This design was run with modified .lib files in place of the original ASAP7 PDK's. Gate delays, capacitances and power were changed (see the excerpt below), so these are not the results of the original ASAP7. The PDK's .lef, .gds and wire RC files are unchanged.

<file path="config.mk">
export PLATFORM = asap7
export DESIGN_NAME = car_detector
export DESIGN_NICKNAME = d
export VERILOG_FILES = /design/src/rtl/car_detector_pkg.sv /design/src/rtl/car_detector_sensor_debounce.sv /design/src/rtl/car_detector.sv
export SDC_FILE = /design/constraint.sdc
export NUM_CORES = 1
export LEC_CHECK = 0
export ABC_AREA = 1
export BC_NLDM_LIB_FILES = /design/modified/asap7sc7p5t_AO_RVT_FF_nldm_211120.lib /design/modified/asap7sc7p5t_INVBUF_RVT_FF_nldm_220122.lib /design/modified/asap7sc7p5t_OA_RVT_FF_nldm_211120.lib /design/modified/asap7sc7p5t_SIMPLE_RVT_FF_nldm_211120.lib /design/modified/asap7sc7p5t_SEQ_RVT_FF_nldm_220123.lib
export BUFFER_PORTS_ARGS = -buffer_cell BUFx2_ASAP7_75t_R
export CORE_MARGIN = 0.75
export CORE_UTILIZATION = 54
export CORNER = BC
export DETAILED_ROUTE_END_ITERATION = 12
export PLACE_DENSITY = 0.78
export SKIP_CTS_REPAIR_TIMING = 1
export SYNTH_ARGS = -nofsm -noshare
export SYNTH_HDL_FRONTEND = slang
export SYNTH_HIERARCHICAL = 1
export SYNTH_MINIMUM_KEEP_SIZE = 0
export SYNTH_SLANG_ARGS = --single-unit
</file>
<file path="constraint.sdc">
# times in ps, capacitances in fF
create_clock -name clk -period 590 [get_ports clk]
set_input_delay 0 -clock clk [delete_from_list [all_inputs] [get_ports clk]]
set_output_delay 0 -clock clk [all_outputs]
set_load 3 [all_outputs]
</file>
<file path="src/rtl/car_detector_pkg.sv">
// Shared types for the lot-gate car detector: FSM state encoding and the
// debounced beam patterns {deb_a, deb_b} that drive it.
package car_pkg;

    typedef enum logic [2:0] {
        IDLE     = 3'd0,
        ENT_A    = 3'd1,
        ENT_AB   = 3'd2,
        ENT_B    = 3'd3,
        EXT_B    = 3'd4,
        EXT_AB   = 3'd5,
        EXT_A    = 3'd6,
        WAIT_CLR = 3'd7
    } car_state_t;

    localparam logic [1:0] PAT_CLR = 2'b00;
    localparam logic [1:0] PAT_A   = 2'b10;
    localparam logic [1:0] PAT_B   = 2'b01;
    localparam logic [1:0] PAT_AB  = 2'b11;

endpackage

</file>
<file path="src/rtl/car_detector_sensor_debounce.sv">
// Two-flop synchroniser followed by a consecutive-mismatch debouncer for one
// photo-beam input; the output only moves after DB_CYCLES stable samples.
module sensor_debounce #(
    parameter int DB_CYCLES = 16,
    parameter int DB_W      = $clog2(DB_CYCLES + 1)
) (
    input  logic clk,
    input  logic rst,
    input  logic raw,
    output logic deb
);

    logic            sync1_q, sync1_d;
    logic            sync2_q, sync2_d;
    logic            deb_q,   deb_d;
    logic [DB_W-1:0] cnt_q,   cnt_d;

    always_comb begin
        sync1_d = raw;
        sync2_d = sync1_q;
        deb_d   = deb_q;
        cnt_d   = '0;
        // Any matching sample restarts the run, so short glitches never flip deb.
        if (sync2_q != deb_q) begin
            if (cnt_q == DB_W'(DB_CYCLES - 1)) begin
                deb_d = ~deb_q;
            end else begin
                cnt_d = cnt_q + 1'b1;
            end
        end
    end

    always_ff @(posedge clk) begin
        if (!rst) begin
            sync1_q <= 1'b0;
            sync2_q <= 1'b0;
            deb_q   <= 1'b0;
            cnt_q   <= '0;
        end else begin
            sync1_q <= sync1_d;
            sync2_q <= sync2_d;
            deb_q   <= deb_d;
            cnt_q   <= cnt_d;
        end
    end

    assign deb = deb_q;

endmodule

</file>
<file path="src/rtl/car_detector.sv">
// Lot-gate passage recogniser: debounces both beams and walks an entry/exit
// FSM, emitting registered one-cycle inc/dec/seq_err pulses.
module car_detector
    import car_pkg::*;
#(
    parameter int DB_CYCLES = 16,
    parameter int DB_W      = $clog2(DB_CYCLES + 1)
) (
    input  logic clk,
    input  logic rst,
    input  logic sensor_a,
    input  logic sensor_b,
    output logic inc,
    output logic dec,
    output logic seq_err,
    output logic busy
);

    logic       deb_a, deb_b;
    logic [1:0] pat;

    car_state_t state_q, state_d;
    logic       inc_q, inc_d;
    logic       dec_q, dec_d;
    logic       seq_err_q, seq_err_d;

    sensor_debounce #(.DB_CYCLES(DB_CYCLES), .DB_W(DB_W)) u_deb_a (
        .clk (clk),
        .rst (rst),
        .raw (sensor_a),
        .deb (deb_a)
    );

    sensor_debounce #(.DB_CYCLES(DB_CYCLES), .DB_W(DB_W)) u_deb_b (
        .clk (clk),
        .rst (rst),
        .raw (sensor_b),
        .deb (deb_b)
    );

    assign pat = {deb_a, deb_b};

    always_comb begin
        state_d   = state_q;
        inc_d     = 1'b0;
        dec_d     = 1'b0;
        seq_err_d = 1'b0;
        unique case (state_q)
            IDLE: begin
                case (pat)
                    PAT_A:   state_d = ENT_A;
                    PAT_B:   state_d = EXT_B;
                    PAT_AB:  seq_err_d = 1'b1;
                    default: ;
                endcase
            end
            ENT_A: begin
                case (pat)
                    PAT_AB:  state_d = ENT_AB;
                    PAT_CLR: state_d = IDLE;
                    PAT_B:   seq_err_d = 1'b1;
                    default: ;
                endcase
            end
            ENT_AB: begin
                case (pat)
                    PAT_B:   state_d = ENT_B;
                    PAT_A:   state_d = ENT_A;
                    PAT_CLR: seq_err_d = 1'b1;
                    default: ;
                endcase
            end
            ENT_B: begin
                case (pat)
                    PAT_CLR: begin
                        state_d = IDLE;
                        inc_d   = 1'b1;
                    end
                    PAT_AB:  state_d = ENT_AB;
                    PAT_A:   seq_err_d = 1'b1;
                    default: ;
                endcase
            end
            EXT_B: begin
                case (pat)
                    PAT_AB:  state_d = EXT_AB;
                    PAT_CLR: state_d = IDLE;
                    PAT_A:   seq_err_d = 1'b1;
                    default: ;
                endcase
            end
            EXT_AB: begin
                case (pat)
                    PAT_A:   state_d = EXT_A;
                    PAT_B:   state_d = EXT_B;
                    PAT_CLR: seq_err_d = 1'b1;
                    default: ;
                endcase
            end
            EXT_A: begin
                case (pat)
                    PAT_CLR: begin
                        state_d = IDLE;
                        dec_d   = 1'b1;
                    end
                    PAT_AB:  state_d = EXT_AB;
                    PAT_B:   seq_err_d = 1'b1;
                    default: ;
                endcase
            end
            WAIT_CLR: begin
                if (pat == PAT_CLR) begin
                    state_d = IDLE;
                end
            end
            default: state_d = IDLE;
        endcase

        // An errored passage parks in WAIT_CLR until both beams clear.
        if (seq_err_d) begin
            state_d = (pat == PAT_CLR) ? IDLE : WAIT_CLR;
        end
    end

    always_ff @(posedge clk) begin
        if (!rst) begin
            state_q   <= IDLE;
            inc_q     <= 1'b0;
            dec_q     <= 1'b0;
            seq_err_q <= 1'b0;
        end else begin
            state_q   <= state_d;
            inc_q     <= inc_d;
            dec_q     <= dec_d;
            seq_err_q <= seq_err_d;
        end
    end

    assign inc     = inc_q;
    assign dec     = dec_q;
    assign seq_err = seq_err_q;
    assign busy    = (state_q != IDLE);

endmodule

</file>
<file path="asap7_excerpts/config.mk">
# Excerpt of asap7/config.mk
# The design's config.mk overrides what is set with ?=.
export DONT_USE_CELLS          = *x1p*_ASAP7* *xp*_ASAP7*
export DONT_USE_CELLS          += SDF* ICG*
export IO_PLACER_H             ?= M4
export IO_PLACER_V             ?= M5
export PLACE_DENSITY ?= 0.60
export MIN_ROUTING_LAYER       ?= M2
export MIN_CLK_ROUTING_LAYER   ?= M4
export MAX_ROUTING_LAYER       ?= M7
</file>
<file path="asap7_excerpts/tech.lef">
# Excerpt of asap7/lef/asap7_tech_1x_201209.lef
LAYER M2
  TYPE ROUTING ;
  DIRECTION HORIZONTAL ;
  WIDTH 0.018 ;
  PITCH 0.045 0.036 ;
END M2
LAYER M3
  TYPE ROUTING ;
  DIRECTION VERTICAL ;
  PITCH 0.036 ;
  WIDTH 0.018 ;
END M3
LAYER M4
  TYPE ROUTING ;
  DIRECTION HORIZONTAL ;
  PITCH 0.048 ;
  WIDTH 0.024 ;
END M4
LAYER M5
  TYPE ROUTING ;
  DIRECTION VERTICAL ;
  PITCH 0.048 ;
  WIDTH 0.024 ;
END M5
LAYER M6
  TYPE ROUTING ;
  DIRECTION HORIZONTAL ;
  PITCH 0.064 ;
  WIDTH 0.032 ;
END M6
LAYER M7
  TYPE ROUTING ;
  DIRECTION VERTICAL ;
  PITCH 0.064 ;
  WIDTH 0.032 ;
  TYPE ROUTING ;
  DIRECTION VERTICAL ;
END M7
# Excerpt of asap7/lef/asap7sc7p5t_28_R_1x_220121a.lef
SITE asap7sc7p5t
  CLASS CORE ;
  SIZE 0.054 BY 0.270 ;
END asap7sc7p5t
</file>
<file path="asap7_excerpts/setRC.tcl">
# Excerpt of asap7/setRC.tcl
# Resistance in kohm and capacitance in fF, per um of wire. Final timing uses extracted values instead.
set_layer_rc -layer M2 -resistance 4.62311E-02 -capacitance 1.84542E-01
set_layer_rc -layer M3 -resistance 3.63251E-02 -capacitance 1.53955E-01
set_layer_rc -layer M4 -resistance 2.03083E-02 -capacitance 1.89434E-01
set_layer_rc -layer M5 -resistance 1.93005E-02 -capacitance 1.71593E-01
set_layer_rc -layer M6 -resistance 1.18619E-02 -capacitance 1.76146E-01
set_layer_rc -layer M7 -resistance 1.25311E-02 -capacitance 1.47030E-01
set_wire_rc -signal -resistance 3.23151E-02 -capacitance 1.73323E-01
set_wire_rc -clock -resistance 5.13971E-02 -capacitance 1.44549E-01
</file>
<file path="asap7_excerpts/modified/cells.lib">
/* modified .lib (not the original values) */
/* Excerpt of the modified library that the flow read. Cells: for some kinds of gate, the type with
   the most instances after synthesis of the first run. It also covers part of the worst setup path
   after synthesis of the first run. Delay tables are given for some arcs of that path, cut to the
   rows and columns near its slews and loads. Further tables are examples, with their first few
   index points only. All files have the units and conditions of the first. Other cells, attributes
   and tables are omitted. */
/* /design/modified/asap7sc7p5t_AO_RVT_FF_nldm_211120.lib (modified) */
library (asap7sc7p5t_AO_RVT_FF_nldm_211120) {
  delay_model : table_lookup;
  capacitive_load_unit (1,ff);
  leakage_power_unit : "1pW";
  time_unit : "1ps";
  voltage_unit : "1V";
  nom_voltage : 0.77;
  lu_table_template (delay_template_7x7_x1) {
    variable_1 : input_net_transition;
    variable_2 : total_output_net_capacitance;
  }
  power_lut_template (power_template_7x7_x1) {
    variable_1 : input_transition_time;
    variable_2 : total_output_net_capacitance;
  }
  cell (AOI21x1_ASAP7_75t_R) {
    area : 0.11664;
    leakage_power () {
      value : 50.8993;
    }
    pin (Y) {
      direction : output;
      function : "(!A1 * !B) + (!A2 * !B)";
      max_capacitance : 23.04;
      timing () {
        related_pin : "A1";
        timing_sense : negative_unate;
        timing_type : combinational;
        cell_fall (delay_template_7x7_x1) {
          index_1 ("10, 20, 40");
          index_2 ("0.36, 0.72");
          values ( \
            "6.84146, 7.76713", \
            "8.52697, 9.69134", \
            "10.5872, 12.1173" \
          );
        }
      }
      internal_power () {
        related_pin : "B";
        when : "(!A1 * !A2)";
        rise_power (power_template_7x7_x1) {
          index_1 ("5, 10");
          index_2 ("0.36, 0.72");
          values ( \
            "0.289072, 0.293328", \
            "0.284207, 0.286568" \
          );
        }
      }
    }
    pin (A1) {
      direction : input;
      capacitance : 1.28938;
    }
    pin (A2) {
      direction : input;
      capacitance : 1.13336;
    }
    pin (B) {
      direction : input;
      capacitance : 1.29128;
    }
  }
}
/* /design/modified/asap7sc7p5t_INVBUF_RVT_FF_nldm_220122.lib (modified) */
library (asap7sc7p5t_INVBUF_RVT_FF_nldm_211120) {
  lu_table_template (delay_template_7x7_x1) {
    variable_1 : input_net_transition;
    variable_2 : total_output_net_capacitance;
  }
  cell (BUFx12f_ASAP7_75t_R) {
    area : 0.26244;
    leakage_power () {
      value : 229.618;
    }
    pin (Y) {
      direction : output;
      function : "A";
      max_capacitance : 368.64;
      timing () {
        related_pin : "A";
        timing_sense : positive_unate;
        timing_type : combinational;
        cell_rise (delay_template_7x7_x1) {
          index_1 ("5, 10, 20");
          index_2 ("5.76, 11.52");
          values ( \
            "12.9465, 14.9918", \
            "14.6191, 16.6599", \
            "17.3561, 19.4205" \
          );
        }
      }
    }
    pin (A) {
      direction : input;
      capacitance : 3.46033;
    }
  }
  cell (INVx1_ASAP7_75t_R) {
    area : 0.04374;
    leakage_power () {
      value : 15.6558;
    }
    pin (Y) {
      direction : output;
      function : "!A";
      max_capacitance : 46.08;
      timing () {
        related_pin : "A";
        timing_sense : negative_unate;
        timing_type : combinational;
        cell_fall (delay_template_7x7_x1) {
          index_1 ("20, 40");
          index_2 ("5.76, 11.52");
          values ( \
            "22.3117, 36.1572", \
            "28.6124, 42.9522" \
          );
        }
      }
    }
    pin (A) {
      direction : input;
      capacitance : 0.96404;
    }
  }
  cell (INVx2_ASAP7_75t_R) {
    area : 0.05832;
    pin (Y) {
      direction : output;
      function : "!A";
      max_capacitance : 92.16;
      timing () {
        related_pin : "A";
        timing_sense : negative_unate;
        timing_type : combinational;
        cell_rise (delay_template_7x7_x1) {
          index_1 ("40, 80");
          index_2 ("2.88, 5.76, 11.52");
          values ( \
            "15.6987, 22.2181, 31.8606", \
            "21.1724, 29.8548, 42.9004" \
          );
        }
      }
    }
    pin (A) {
      direction : input;
      capacitance : 1.86183;
    }
  }
}
/* /design/modified/asap7sc7p5t_OA_RVT_FF_nldm_211120.lib (modified) */
library (asap7sc7p5t_OA_RVT_FF_nldm_211120) {
  lu_table_template (delay_template_7x7_x1) {
    variable_1 : input_net_transition;
    variable_2 : total_output_net_capacitance;
  }
  cell (OAI21x1_ASAP7_75t_R) {
    area : 0.11664;
    leakage_power () {
      value : 77.8384;
    }
    pin (Y) {
      direction : output;
      function : "(!A1 * !A2) + (!B)";
      max_capacitance : 46.08;
      timing () {
        related_pin : "A1";
        timing_sense : negative_unate;
        timing_type : combinational;
        cell_rise (delay_template_7x7_x1) {
          index_1 ("5, 10, 20");
          index_2 ("0.72, 1.44, 2.88");
          values ( \
            "11.4362, 14.3101, 19.8705", \
            "13.6943, 16.5231, 22.1006", \
            "17.4628, 20.9618, 26.9363" \
          );
        }
      }
    }
    pin (A1) {
      direction : input;
      capacitance : 1.26399;
    }
    pin (A2) {
      direction : input;
      capacitance : 1.1005;
    }
    pin (B) {
      direction : input;
      capacitance : 1.40647;
    }
  }
}
/* /design/modified/asap7sc7p5t_SIMPLE_RVT_FF_nldm_211120.lib (modified) */
library (asap7sc7p5t_SIMPLE_RVT_FF_nldm_250407) {
  lu_table_template (delay_template_7x7) {
    variable_1 : input_net_transition;
    variable_2 : total_output_net_capacitance;
  }
  power_lut_template (power_template_7x7) {
    variable_1 : input_transition_time;
    variable_2 : total_output_net_capacitance;
  }
  cell (AND3x1_ASAP7_75t_R) {
    area : 0.08748;
    cell_leakage_power : 37.3997;
    leakage_power () {
      value : 37.3997;
    }
    pin (Y) {
      direction : output;
      function : "(A * B * C)";
      max_capacitance : 46.08;
      timing () {
        related_pin : "A";
        timing_sense : positive_unate;
        timing_type : combinational;
        cell_rise (delay_template_7x7) {
          index_1 ("5, 10");
          index_2 ("0.72, 1.44, 2.88");
          values ( \
            "22.2878, 25.9102, 32.0955", \
            "24.0647, 27.6668, 33.8426" \
          );
        }
      }
    }
    pin (A) {
      direction : input;
      capacitance : 0.829719;
    }
    pin (B) {
      direction : input;
      capacitance : 0.777808;
    }
    pin (C) {
      direction : input;
      capacitance : 0.81968;
    }
  }
  cell (NAND2x1_ASAP7_75t_R) {
    area : 0.08748;
    cell_leakage_power : 35.0509;
    leakage_power () {
      value : 35.0509;
    }
    pin (Y) {
      direction : output;
      function : "(!A) + (!B)";
      max_capacitance : 46.08;
    }
    pin (A) {
      direction : input;
      capacitance : 1.15451;
    }
    pin (B) {
      direction : input;
      capacitance : 1.15619;
    }
  }
  cell (NAND2x2_ASAP7_75t_R) {
    area : 0.1458;
    pin (Y) {
      direction : output;
      function : "(!A) + (!B)";
      max_capacitance : 92.16;
      timing () {
        related_pin : "B";
        timing_sense : negative_unate;
        timing_type : combinational;
        cell_rise (delay_template_7x7) {
          index_1 ("5, 10, 20, 40");
          index_2 ("5.76, 11.52, 23.04");
          values ( \
            "16.909, 27.4282, 48.2226", \
            "19.11, 29.6994, 50.5675", \
            "23.6885, 34.3128, 55.236", \
            "31.2097, 43.6621, 64.6868" \
          );
        }
      }
    }
    pin (A) {
      direction : input;
      capacitance : 2.24603;
    }
    pin (B) {
      direction : input;
      capacitance : 2.37728;
    }
  }
  cell (NOR2x1_ASAP7_75t_R) {
    area : 0.08748;
    cell_leakage_power : 33.9459;
    leakage_power () {
      value : 33.9459;
    }
    pin (Y) {
      direction : output;
      function : "(!A * !B)";
      max_capacitance : 46.08;
      internal_power () {
        related_pin : "B";
        rise_power (power_template_7x7) {
          index_1 ("5, 10, 20");
          index_2 ("0.72, 1.44, 2.88");
          values ( \
            "0.442911, 0.453146, 0.461379", \
            "0.43153, 0.440019, 0.451205", \
            "0.429519, 0.433826, 0.44096" \
          );
        }
      }
    }
    pin (A) {
      direction : input;
      capacitance : 1.19838;
    }
    pin (B) {
      direction : input;
      capacitance : 1.21461;
    }
  }
  cell (NOR2x2_ASAP7_75t_R) {
    area : 0.1458;
    pin (Y) {
      direction : output;
      function : "(!A * !B)";
      max_capacitance : 92.16;
      timing () {
        related_pin : "B";
        timing_sense : negative_unate;
        timing_type : combinational;
        cell_fall (delay_template_7x7) {
          index_1 ("10, 20, 40, 80");
          index_2 ("2.88, 5.76, 11.52");
          values ( \
            "11.4834, 15.8897, 24.4313", \
            "14.4413, 19.6835, 28.3487", \
            "18.3126, 25.1661, 35.9045", \
            "23.4913, 32.5288, 46.6975" \
          );
        }
      }
    }
    pin (A) {
      direction : input;
      capacitance : 2.31914;
    }
    pin (B) {
      direction : input;
      capacitance : 2.44924;
    }
  }
  cell (XOR2x2_ASAP7_75t_R) {
    area : 0.16038;
    cell_leakage_power : 85.1688;
    leakage_power () {
      value : 85.1688;
    }
    pin (Y) {
      direction : output;
      function : "(A * !B) + (!A * B)";
      max_capacitance : 92.16;
      timing () {
        related_pin : "A";
        timing_sense : non_unate;
        timing_type : combinational;
        cell_rise (delay_template_7x7) {
          index_1 ("5, 10, 20");
          index_2 ("1.44, 2.88, 5.76");
          values ( \
            "21.3585, 23.7489, 27.8181", \
            "22.7152, 25.1094, 29.1778", \
            "25.0748, 27.471, 31.5419" \
          );
        }
      }
    }
    pin (A) {
      direction : input;
      capacitance : 1.10537;
    }
    pin (B) {
      direction : input;
      capacitance : 1.20073;
    }
  }
}
/* /design/modified/asap7sc7p5t_SEQ_RVT_FF_nldm_220123.lib (modified) */
library (asap7sc7p5t_SEQ_RVT_FF_nldm_220123) {
  lu_table_template (delay_template_7x7) {
    variable_1 : input_net_transition;
    variable_2 : total_output_net_capacitance;
  }
  power_lut_template (passive_power_template_7x1) {
    variable_1 : input_transition_time;
  }
  cell (DFFHQNx1_ASAP7_75t_R) {
    area : 0.2916;
    leakage_power () {
      value : 113.024;
    }
    pin (QN) {
      direction : output;
      function : "IQN";
      max_capacitance : 46.08;
      timing () {
        related_pin : "CLK";
        timing_sense : non_unate;
        timing_type : rising_edge;
        cell_rise (delay_template_7x7) {
          index_1 ("5, 10");
          index_2 ("1.44, 2.88");
          values ( \
            "48.9538, 56.1434", \
            "50.9775, 58.1753" \
          );
        }
      }
    }
    pin (CLK) {
      direction : input;
      capacitance : 0.584651;
      internal_power () {
        when : "(!D * !QN)";
        fall_power (passive_power_template_7x1) {
          index_1 ("5, 10, 20");
          values ( \
            "0.613148, 0.608199, 0.603794" \
          );
        }
      }
    }
    pin (D) {
      direction : input;
      capacitance : 0.695912;
    }
    ff (IQN,IQNN) {
      clocked_on : "CLK";
      next_state : "!D";
    }
  }
}
</file>
Results with the modified .lib:
---- The excerpt's cells in the synthesized netlist of the first run ----
instances and area
  cell type         number  area (µm²)
  INVx1             24      1.050
  DFFHQNx1          22      6.415
  NOR2x1            18      1.575
  NOR2x2            12      1.750
  AOI21x1           12      1.400
  NAND2x1           12      1.050
  NAND2x2           5       0.729
  XOR2x2            4       0.642
  AND3x1            4       0.350
  INVx2             4       0.233
  BUFx12f           2       0.525
  OAI21x1           2       0.233
  other types (14)  29      4.753
  all cells         150     20.704

---- Slew, load and delay along the worst setup path after synthesis of the first run ----
Ideal clock, no wire load.
launch
  kind .................................... reg-to-reg
  clock arrival at the launching flip-flop .. 0.0 ps
arc by arc
  cell type  timing arc  edges         input transition (ps)  fanout  output load (fF)  cell delay (ps)
  DFFHQNx1   CLK -> QN   rise -> rise  0.0                    2       2.16              50.5
  INVx1      A -> Y      rise -> fall  28.6                   6       8.65              32.1
  INVx2      A -> Y      fall -> rise  48.4                   2       3.03              17.2
  NAND2x2    B -> Y      rise -> fall  20.9                   8       8.22              22.9
  AOI21x1    B -> Y      fall -> rise  36.9                   1       2.45              21.0
  NOR2x2     B -> Y      rise -> fall  26.4                   2       3.51              16.9
  NAND2x2    B -> Y      fall -> rise  19.8                   7       7.31              26.5
  NOR2x1     B -> Y      rise -> fall  39.1                   1       1.13              16.2
  AOI21x1    A2 -> Y     fall -> rise  18.5                   1       1.27              12.1
  AOI21x1    A1 -> Y     rise -> fall  18.5                   1       0.69              9.3
end of the path
  arrival ................................. 224.6 ps
  required time ........................... 575.2 ps
  setup slack ............................. 350.6 ps

Results with the modified .lib:
==> out/qor.yml, run 1 <==
timing:
  tightest_slew_ps: 160
  timing.slew.headroom_pct: 50.1
  tns_ps: 0
  timing.hold.ws_ps: -0.0635
  hold_viol: 1
  period_needed_ps: 299
  timing.final.crit_share_pct: 50.6
  setup_viol: 0
  max_freq_ghz: 3.35
  clock_skew_ps: 3.89
  final_max_slew_viol_count: 0
  grt_setup_unrepaired: "no"
finish:
  drive_gt1_share_pct: 33.3
  design_area_um2: 22.6
  fillers: 170
  nets: 170
  area_growth_pct: 9.01
  post-route-util_pct: 61.7
  antenna_cells: 0
drt:
  drt_pass1_iterations: 2
  wl_m4_um: 12
  antenna_left: 0
  vias: 1118
  drc_errors: 0
  finalWirelength_um: 253
  routedLengthm2_um: 106
  drt_iter0_markers: 28
  via_per_inst: 5.35
  wl_m3_um: 131
  wl_per_cell_um: 1.21
critical_path:
  critPathLaunchType: "register"
  crit_path_end_kind: "register"
  path_class: "reg2reg"
  worstPathRequired_ps: 622
  cp_data_arrival_time_ps: 331
  worst-path-max-fanout: 11
placement:
  port_buffers: 7
  hpwl_um: 202
  gp_congestion: 0.481
  place_area_um2: 21.8
synth:
  synthesis.area_um2: 20.7
  ys_warn_count: 34
  yosys_register_bits: 22
  syn-num-nets: 154
  synthCells: 150
  synth.area.top_cells: "DFFHQNx1, NOR2x2, NOR2x1"
  seq_area_frac_synth_pct: 31.0
  synth_top_area_cell: "DFFHQNx1"
  synth_cell_type_count: 26
  synth_top_cell_area_share_pct: 31.0
  avgSynthCellArea_um2: 0.138
pwr:
  power_density_nw_per_um2: 4010
  max-vdd-ir-drop_v: 0.00106
  p_leak_nw: 8.21
clock_network:
  cts_root_buffer: "BUFx2"
  cts_buffer_depth: 2
  cts_buffers: 3
  cts_num_sinks: 22
  h-tree-depth: 1
  cts_tree: "done"
  cts.clk_slew.worst_paths_ps: 36
  clk_latency_ps: 43
die:
  initial_core_util_pct: 56.6
  dieArea_um2: 59.2
  rows: 22
  core_um2: 36.6
  die_x_um: 7.69
  pin_count: 8
  die_y_um: 7.69
global_route:
  grt_pass1_vias: 1103
  grt_pass1_wl_um: 457
  grt-ovfl-total: 0
  track_usage_pct: 6.05
  grt_max_degree: 14
hold_path:
  min-delay-path-class: "in2reg"
flow_run:
  cap_viol_max_count: 0
outcome:
  violations: "negative hold slack"
  status: "finished with violations"
-- where the power goes --
| part | internal, mW | switching [mW] | leakage [nW] |
|---|---|---|---|
| clock | 0.00627 | 0.0210 | 0.0809 |
| combinational | 0.00422 | 0.00771 | 5.42 |
| sequential | 0.0480 | 0.00315 | 2.71 |
-- per-stage QoR --
stage / hold slack (ps) / setup slack [ps] / std cells / total power, mW
4_1_cts: -32.5 / 292 / 202 / 0.0900
2_1_floorplan: 2.58 / 351 / 150 / 0.0637
3_3_place_gp: 18.1 / 299 / 198 / 0.0640
6_report: -0.0635 / 291 / 209 / 0.0904
3_5_place_dp: 17.9 / 296 / 198 / 0.0641
5_1_grt: 1.22 / 281 / 209 / 0.0933
-- layer usage --
| metal | vias up | part of all wire (%) | global-route usage (%) |
|---|---|---|---|
| M1 | 501 | - | - |
| M5 | 0 | 0.79 | 1.44 |
| M2 | 592 | 42 | 14.2 |
| M4 | 3 | 4.7 | 1.72 |
| M7 | - | 0 | 0 |
| M6 | 0 | 0 | 0 |
| M3 | 22 | 52 | 11.9 |
-- cell type report --
type	instances	area, µm²	area share [%]
inverters	29	1.36	6.01
clock inverters	1	0.0729	0.323
flip-flops and latches	22	6.42	28.4
multi-input cells	96	12.2	54.1
well taps	44	1.28	5.68
repair buffers	14	1.02	4.52
clock buffers	3	0.219	0.969
-- kinds of logic (layout without fill, tap and decap cells) --
kind of cell / Yosys count / count (layout) / share of synthesized area [%]
AND/OR/NAND/NOR: 63 / 63 / 34.7
buffers and inverters: 32 / 47 / 10.1
AO/OA/AOI/OAI: 27 / 27 / 19.6
flip-flops: 22 / 22 / 31.0
XOR/XNOR: 6 / 6 / 4.65
-- critical path, cell delays in order (launching register included) --
cell,delay [ps]
DFFHQNx1,123
NOR2x2,38
NAND2x2,23
INVx1,21
NAND2x1,19
AOI21x1,13
AOI211x1,25
AOI21x1,16
AOI21x1,10
-- synth_stat cells (all sizes together) --
cell and number:
AND2 3, AND3 4, AND4 1, AND5 1
AO21 2, AO211 3, AO31 2, AOI21 12
AOI211 5, AOI221 1, BUF 3, DFFHQN 22
INV 29, NAND2 17, NAND3 5, NOR2 30
NOR3 2, OAI21 2, XNOR2 2, XOR2 4
-- flip-flops by register name (all words and copies together) (netlist names) --
register and flops:
u_deb_a/cnt_q 5, u_deb_b/cnt_q 5, state_q 3, dec 1, inc 1, seq_err 1
u_deb_a/deb 1, u_deb_a/sync1_q 1, u_deb_a/sync2_q 1, u_deb_b/deb 1, u_deb_b/sync1_q 1, u_deb_b/sync2_q 1
-- worst paths after layout --
path	endpoint	slack [ps]	start	depth (start not counted)
hold / removal	state_q[1]$_SDFFE_PN0P_	-0.06	rst	4
setup / recovery	state_q[2]$_SDFFE_PN0P_	291	state_q[0]$_SDFFE_PN0P_	8
setup reg to reg	state_q[2]$_SDFFE_PN0P_	291	state_q[0]$_SDFFE_PN0P_	8
hold reg to reg	u_deb_b/sync2_q$_SDFF_PN0_	47	u_deb_b/sync1_q$_SDFF_PN0_	1
-- cell usage in the layout (no fill, tap or decap) --
| master | count |
|---|---|
| INVx1 | 24 |
| DFFHQNx1 | 22 |
| NOR2x1 | 18 |
| BUFx2 | 17 |
| NAND2x1 | 12 |
| NOR2x2 | 12 |
| AOI21x1 | 12 |
| NAND2x2 | 5 |
| AOI211x1 | 5 |
| INVx2 | 4 |
| NAND3x1 | 4 |
| AND3x1 | 4 |
| XOR2x2 | 4 |
| AO211x2 | 3 |
| AND2x2 | 3 |
| INVx3 | 2 |
| AO21x1 | 2 |
| NOR3x1 | 2 |
| AO31x2 | 2 |
| XNOR2x2 | 2 |
| OAI21x1 | 2 |
| NAND3x2 | 1 |
| AOI221x1 | 1 |
| AND4x1 | 1 |
| AND5x1 | 1 |
(Power assumes the default switching activity.)
==> run 2: changes to the inputs <==
ABC_AREA = 0   (was 1)
CORE_UTILIZATION = 52   (was 54)
PLACE_DENSITY = 0.79   (was 0.78)
clock period = 274 ps   (was 590 ps; I/O delays follow)
Results with the modified .lib:
==> run 2 against run 1 <==
Compared with the run above: the flow now finishes without violations; maximum frequency is 30% higher; clock skew is 0.39 ps higher; count of clock-buffer cells in the layout stayed put; combinational power is 34% lower; global-route usage is 0.86 points lower; wire length is 26% lower; clock power is 110% higher; sequential power is 100% higher; register-to-register slack worse by 250 ps; critical path type unchanged; critical endpoint unchanged.
==> out/qor.yml, run 2 <==
synth:
  synthCells: 108  # -28%
  synth.most_common_cell: "DFFHQNx1"
  synth.area.top_cells: "DFFHQNx1, AND3x1, XOR2x2"
  ys.flop_type: "DFFHQNx1"
  ys_warn_count: 34  # unchanged
  synth_top_area_cell: "DFFHQNx1"
  synthArstFlopShare_pct: 0  # unchanged
  avgSynthCellArea_um2: 0.138  # -0.23%
  synth_cell_type_count: 25  # -3.8%
  syn-num-nets: 112  # -27%
  seq_area_frac_synth_pct: 43.1  # +12 points
  yosys_register_bits: 22  # unchanged
  synth_common_cells: "DFFHQNx1, AND3x1, INVx1"
  synth_top_cell_area_share_pct: 43.1  # +12 points
  synthesis.area_um2: 14.9  # -28%
global_route:
  grt_max_degree: 18  # +4
  grt-ovfl-total: 0  # unchanged
  grt_pass1_vias: 815  # -26%
  track_usage_pct: 5.20  # -0.86 points
  grt_pass1_wl_um: 324  # -29%
finish:
  antenna_cells: 0  # unchanged
  fillers: 142  # -16%
  largestRegisters: "u_deb_a/cnt_q: 5 flops, u_deb_b/cnt_q: 5 flops, state_q: 3 flops"
  nets: 128  # -25%
  area_growth_pct: 11.8
  instances_no_fill: 161  # -23%
  final_common_cell: "DFFHQNx1"
  layout_common_cells: "DFFHQNx1, AND3x1, BUFx2, INVx1, AND2x2"
  drive_gt1_share_pct: 36.6  # +3.3 points
critical_path:
  crit_path_end_kind: "register"
  cp_slowest_cell: "DFFHQNx1"
  critPathLaunchType: "register"
  worst-path-max-fanout: 6  # -5
  cp_data_arrival_time_ps: 270  # -61 ps
  critPathBufInv: 2  # +1
  cp_common_cell: "INVx1"
  cp_slowest_stage_delay_ps: 68  # -55 ps
  crit_family: "flip-flops"
  path_class: "reg2reg"
  path_cells: "INVx1, INVx1, OR3x1, OA21x2, OA211x2"
  worstPathRequired_ps: 314  # -308 ps
timing:
  hold_viol: 0  # -1
  grt_setup_unrepaired: "no"
  final_max_slew_viol_count: 0  # unchanged
  timing.final.crit_share_pct: 83.9  # +33 points
  max_freq_ghz: 4.35  # +30%
  timing.slew.headroom_pct: 71.5  # +21 points
  tightest_slew_ps: 91.2  # -68.6 ps
  setup_viol: 0  # unchanged
  clock_skew_ps: 4.28  # +0.388 ps
  tns_ps: 0  # unchanged
  period_needed_ps: 230  # -68.9 ps
clock_network:
  cts_root_buffer: "BUFx2"
  cts_num_sinks: 22  # unchanged
  cts.clk_slew.worst_paths_ps: 36  # about the same
  cts_tree: "done"
  cts_buffers: 3  # unchanged
  clk_latency_ps: 42  # about the same
  h-tree-depth: 1  # unchanged
  cts_buffer_depth: 2  # unchanged
drt:
  finalWirelength_um: 188  # -26%
  vias: 891  # -20%
  drc_errors: 0  # unchanged
  wl_per_cell_um: 1.17  # -3.5%
  drt_iter0_markers: 24  # -14%
  antenna_left: 0  # unchanged
  via_per_inst: 5.53  # +3.5%
  drt_pass1_iterations: 2  # unchanged
die:
  pin_count: 8  # unchanged
  die_y_um: 6.85  # -11%
  core_um2: 27.1  # -26%
  die_x_um: 6.85  # -11%
  dieArea_um2: 46.9  # -21%
  rows: 19  # -14%
  initial_core_util_pct: 54.8  # -1.8 points
placement:
  dp.cells: 150  # -24%
  hpwl_um: 137  # -32%
  port_buffers: 7  # unchanged
  gp_congestion: 0.463  # -3.8%
hold_path:
  min-delay-path-class: "in2reg"
pwr:
  p_leak_nw: 7.01  # -15%
  power_density_nw_per_um2: 10200  # +150%
  max-vdd-ir-drop_v: 0.00505  # +370%
outcome:
  status: "completed"
flow_run:
  cap_viol_max_count: 0  # unchanged
==> run 2: cell types whose count changed after synthesis, sizes merged, moves of 4 or more <==
cell and delta:
AND3 +16, AO22 +4, AOI21 -12, AOI211 -5, INV -14, NAND2 -12, NAND3 -5, NOR2 -28
OA21 +4, OR3 +4
==> run 2: area by class of cell <==
cell class	instances	area (µm²)	share of cell area, %
repair buffers	16	1.20	7.19
clock inverters	1	0.0729	0.439
well taps	38	1.11	6.67
multi-input cells	66	6.93	41.7
inverters	15	0.685	4.12
flip-flops and latches	22	6.42	38.6
clock buffers	3	0.219	1.32
==> run 2: logic make-up (layout without fill, tap and decap cells) <==
kind of cell | count (synthesis) | count (layout) | share of synthesized area, %
and+or+nand+nor | 43 | 43 | 27.5
DFF | 22 | 22 | 43.1
buffers and inverters | 20 | 35 | 10.3
xor gates and xnor gates | 5 | 5 | 5.49
AOI/OAI and AO/OA | 18 | 18 | 13.5
==> run 2: final timing paths <==
| path | startpoint | end | slack, ps | cells past startpoint |
|---|---|---|---|---|
| worst max-delay path | u_deb_a/deb$_SDFFE_PN0P_ | state_q[2]$_SDFFE_PN0P_ | 44 | 5 |
| worst min-delay path | rst | u_deb_b/cnt_q[1]$_SDFF_PP0_ | 4 | 3 |
| worst max register to register | u_deb_a/deb$_SDFFE_PN0P_ | state_q[2]$_SDFFE_PN0P_ | 44 | 5 |
| worst min register to register | u_deb_b/sync1_q$_SDFF_PN0_ | u_deb_b/sync2_q$_SDFF_PN0_ | 61 | 2 |
==> run 2: per-stage QoR <==
step	total power, mW	instance area, µm²	hold WS, ps	utilization [%]	setup WS, ps
finish	0.169	16.6	4.10	61.2	44.1
global route	0.174	16.6	4.03	61.2	35.9
CTS	0.168	16.1	-32.0	59.3	44.5
detailed placement	0.113	15.8	17.9	58.3	41.7
global placement	0.113	15.8	17.8	58.3	42.9
floorplan	0.111	14.9	0.395	-	59.9
==> run 2: power by group <==
part	switching, mW	leakage [nW]	internal [mW]	total [mW]
sequential	0.00126	2.71	0.102	0.103
clock	0.0443	0.0809	0.0135	0.0578
combinational	0.00395	4.22	0.00385	0.00780
total	0.0495	7.01	0.119	0.169
==> run 2: per-layer routing <==
metal / routed length [µm] / global-route usage (%)
M7: 0 / 0
M6: 0 / 0
M3: 97 / 10.8
M2: 76 / 11.0
M4: 10 / 1.81
M5: 2 / 1.61
==> run 2: worst min-delay path: stages <==
cell and delay, ps:
BUFx2 12, BUFx2 27, AND3x1 23
==> run 3: changes to the inputs <==
clock period = 200 ps   (was 274 ps; I/O delays follow)
Results with the modified .lib:
==> run 3 against run 2 <==
Compared with the run above: the run now ends with negative setup slack unresolved; design area up 14%; global-route usage up 0.41 points; worst hold slack worse by 0.46 ps; maximum frequency up 10%; register-to-register slack worse by 53 ps; via count up 7.9%; combinational power up 49%; largest cell class unchanged; highest routed layer unchanged.
==> out/qor.yml, run 3 (synthesis gave the netlist of run 2 again) <==
pwr:
  p_comb_share_pct: 4.8  # +0.2 points
  switching_power_uw: 65.3  # +32%
  max-vdd-ir-drop_v: 0.00621  # +23%
  switching_share_pct: 26.8  # -2.5 points
  power_density_nw_per_um2: 12900  # +27%
  p_leak_nw: 8.65  # +23%
  p_int_uw: 178  # +49%
  p_clk_share_pct: 37.1  # +2.9 points
  power_frac_seq_pct: 58.2  # -3.0 points
timing:
  max_freq_ghz: 4.80  # +10%
  tightest_slew_ps: 52.1  # -39.0 ps
  setup_ws_ps: -8.43  # -52.6 ps
  setup_viol: 4  # +4
  grt_setup_unrepaired: "yes"
  final_max_slew_viol_count: 0  # unchanged
  hold_viol: 0  # unchanged
  period_needed_ps: 208  # -21.4 ps
  timing.slew.headroom_pct: 83.7  # +12 points
  timing.final.crit_share_pct: 104  # +20 points
  clock_skew_ps: 3.30  # -0.980 ps
outcome:
  status: "finished with violations"
  violations: "negative setup slack"
drt:
  vias: 961  # +7.9%
  wl_per_cell_um: 1.16  # -0.72%
  via_per_inst: 5.28  # -4.6%
  drt_iter0_markers: 28  # +17%
  antenna_left: 0  # unchanged
  finalWirelength_um: 211  # +12%
  drt_pass1_iterations: 3  # +1
  drc_errors: 0  # unchanged
finish:
  drive_gt1_share_pct: 49.3  # +13 points
  area_growth_pct: 26.9
  antenna_cells: 0  # unchanged
  instances_no_fill: 182  # +13%
  layout_common_cells: "AND3x1, BUFx3, DFFHQNx1, BUFx2, INVx1"
  nets: 149  # +16%
  largestRegisters: "u_deb_a/cnt_q: 5 flops, u_deb_b/cnt_q: 5 flops, state_q: 3 flops"
  fillers: 142  # unchanged
  post-route-util_pct: 69.5  # +8.3 points
global_route:
  grt_pass1_vias: 911  # +12%
  track_usage_pct: 5.61  # +0.41 points
  grt_pass1_wl_um: 360  # +11%
  grt-ovfl-total: 0  # unchanged
  grt_max_degree: 18  # unchanged
clock_network:
  cts_buffer_depth: 2  # unchanged
  cts_num_sinks: 22  # unchanged
  cts_tree: "done"
  clk_latency_ps: 41  # -2 ps
  cts_buffers: 3  # unchanged
  cts.clk_slew.worst_paths_ps: 35  # about the same
  cts_root_buffer: "BUFx2"
  h-tree-depth: 1  # unchanged
critical_path:
  path_class: "reg2reg"
  critPathLaunchType: "register"
  worst-path-max-fanout: 5  # -1
  worstPathRequired_ps: 232  # -83 ps
  path_cells: "OR4x2, OAI21x1, OA211x2"
  cp_slowest_stage_delay_ps: 74  # +6 ps
  cp_slowest_cell: "DFFHQNx2"
  crit_path_end_kind: "register"
  cp_data_arrival_time_ps: 240  # -30 ps
placement:
  dp.cells: 164  # +9.3%
  gp_congestion: 0.470  # +1.5%
  port_buffers: 7  # unchanged
  hpwl_um: 155  # +13%
die:
  rows: 19  # unchanged
  die_x_um: 6.85  # unchanged
  pin_count: 8  # unchanged
  core_um2: 27.1  # unchanged
  initial_core_util_pct: 54.8  # unchanged
  die_y_um: 6.85  # unchanged
  dieArea_um2: 46.9  # unchanged
flow_run:
  cap_viol_max_count: 0  # unchanged
hold_path:
  min-delay-path-class: "in2reg"
## run 3: power by group through the flow
stage                     Sequential [mW]  Combinational (mW)  Clock (mW)
after floorplan                     0.147             0.00466           0
final                               0.142              0.0116      0.0902
after CTS                           0.142             0.00856      0.0910
after detailed placement            0.147             0.00856           0
after global placement              0.147             0.00837           0
after global routing                0.142              0.0121      0.0951
## run 3: metrics by stage
stage / total power [mW] / cell area, µm² / hold slack [ps] / worst slack, ps / TNS (ps)
final: 0.243 / 18.9 / 3.64 / -8.43 / -18.3
after global routing: 0.249 / 18.9 / 4.14 / -13.9 / -60.5
after CTS: 0.241 / 17.6 / -30.4 / -8.55 / -26.5
after global placement: 0.155 / 17.2 / 17.8 / -5.24 / -13.1
after floorplan: 0.152 / 14.9 / 0.395 / -12.6 / -20.4
after detailed placement: 0.155 / 17.2 / 18.0 / -11.0 / -26.9
## run 3: layer usage
metal	share of wire (%)	up-vias	GRT usage, %	wire, µm
M7	0	-	0	0
M6	0	0	0	0
M5	0.47	0	1.61	1
M4	4.3	2	1.12	9
M3	52	26	12.0	110
M2	42	500	12.3	89
M1	-	433	-	-
## run 3: path summary, 6_finish.rpt
| kind | startpoint | slack, ps | to | depth (start not counted) |
|---|---|---|---|---|
| worst min register to register | u_deb_a/sync1_q$_SDFF_PN0_ | 61 | u_deb_a/sync2_q$_SDFF_PN0_ | 2 |
| worst max register to register | u_deb_a/cnt_q[0]$_SDFF_PP0_ | -8 | u_deb_a/deb$_SDFFE_PN0P_ | 3 |
| worst min-delay path | rst | 4 | u_deb_a/cnt_q[1]$_SDFF_PP0_ | 3 |
| worst max-delay path | u_deb_a/cnt_q[0]$_SDFF_PP0_ | -8 | u_deb_a/deb$_SDFFE_PN0P_ | 3 |
## run 3: critical path: cells and delay by family (launching register included)
kind | cells | cell delay (ps)
and+or+nand+nor | 1 | 72
AOI/OAI and AO/OA | 2 | 52
DFF | 1 | 74
## run 3: cell type report
| cell class | instances | area, µm² | share of cell area [%] |
|---|---|---|---|
| Multi-Input combinational cell | 66 | 6.93 | 36.7 |
| Sequential cell | 22 | 6.47 | 34.3 |
| Timing Repair Buffer | 37 | 3.27 | 17.3 |
| Tap cell | 38 | 1.11 | 5.87 |
| Inverter | 15 | 0.700 | 3.71 |
| Clock buffer | 4 | 0.394 | 2.09 |
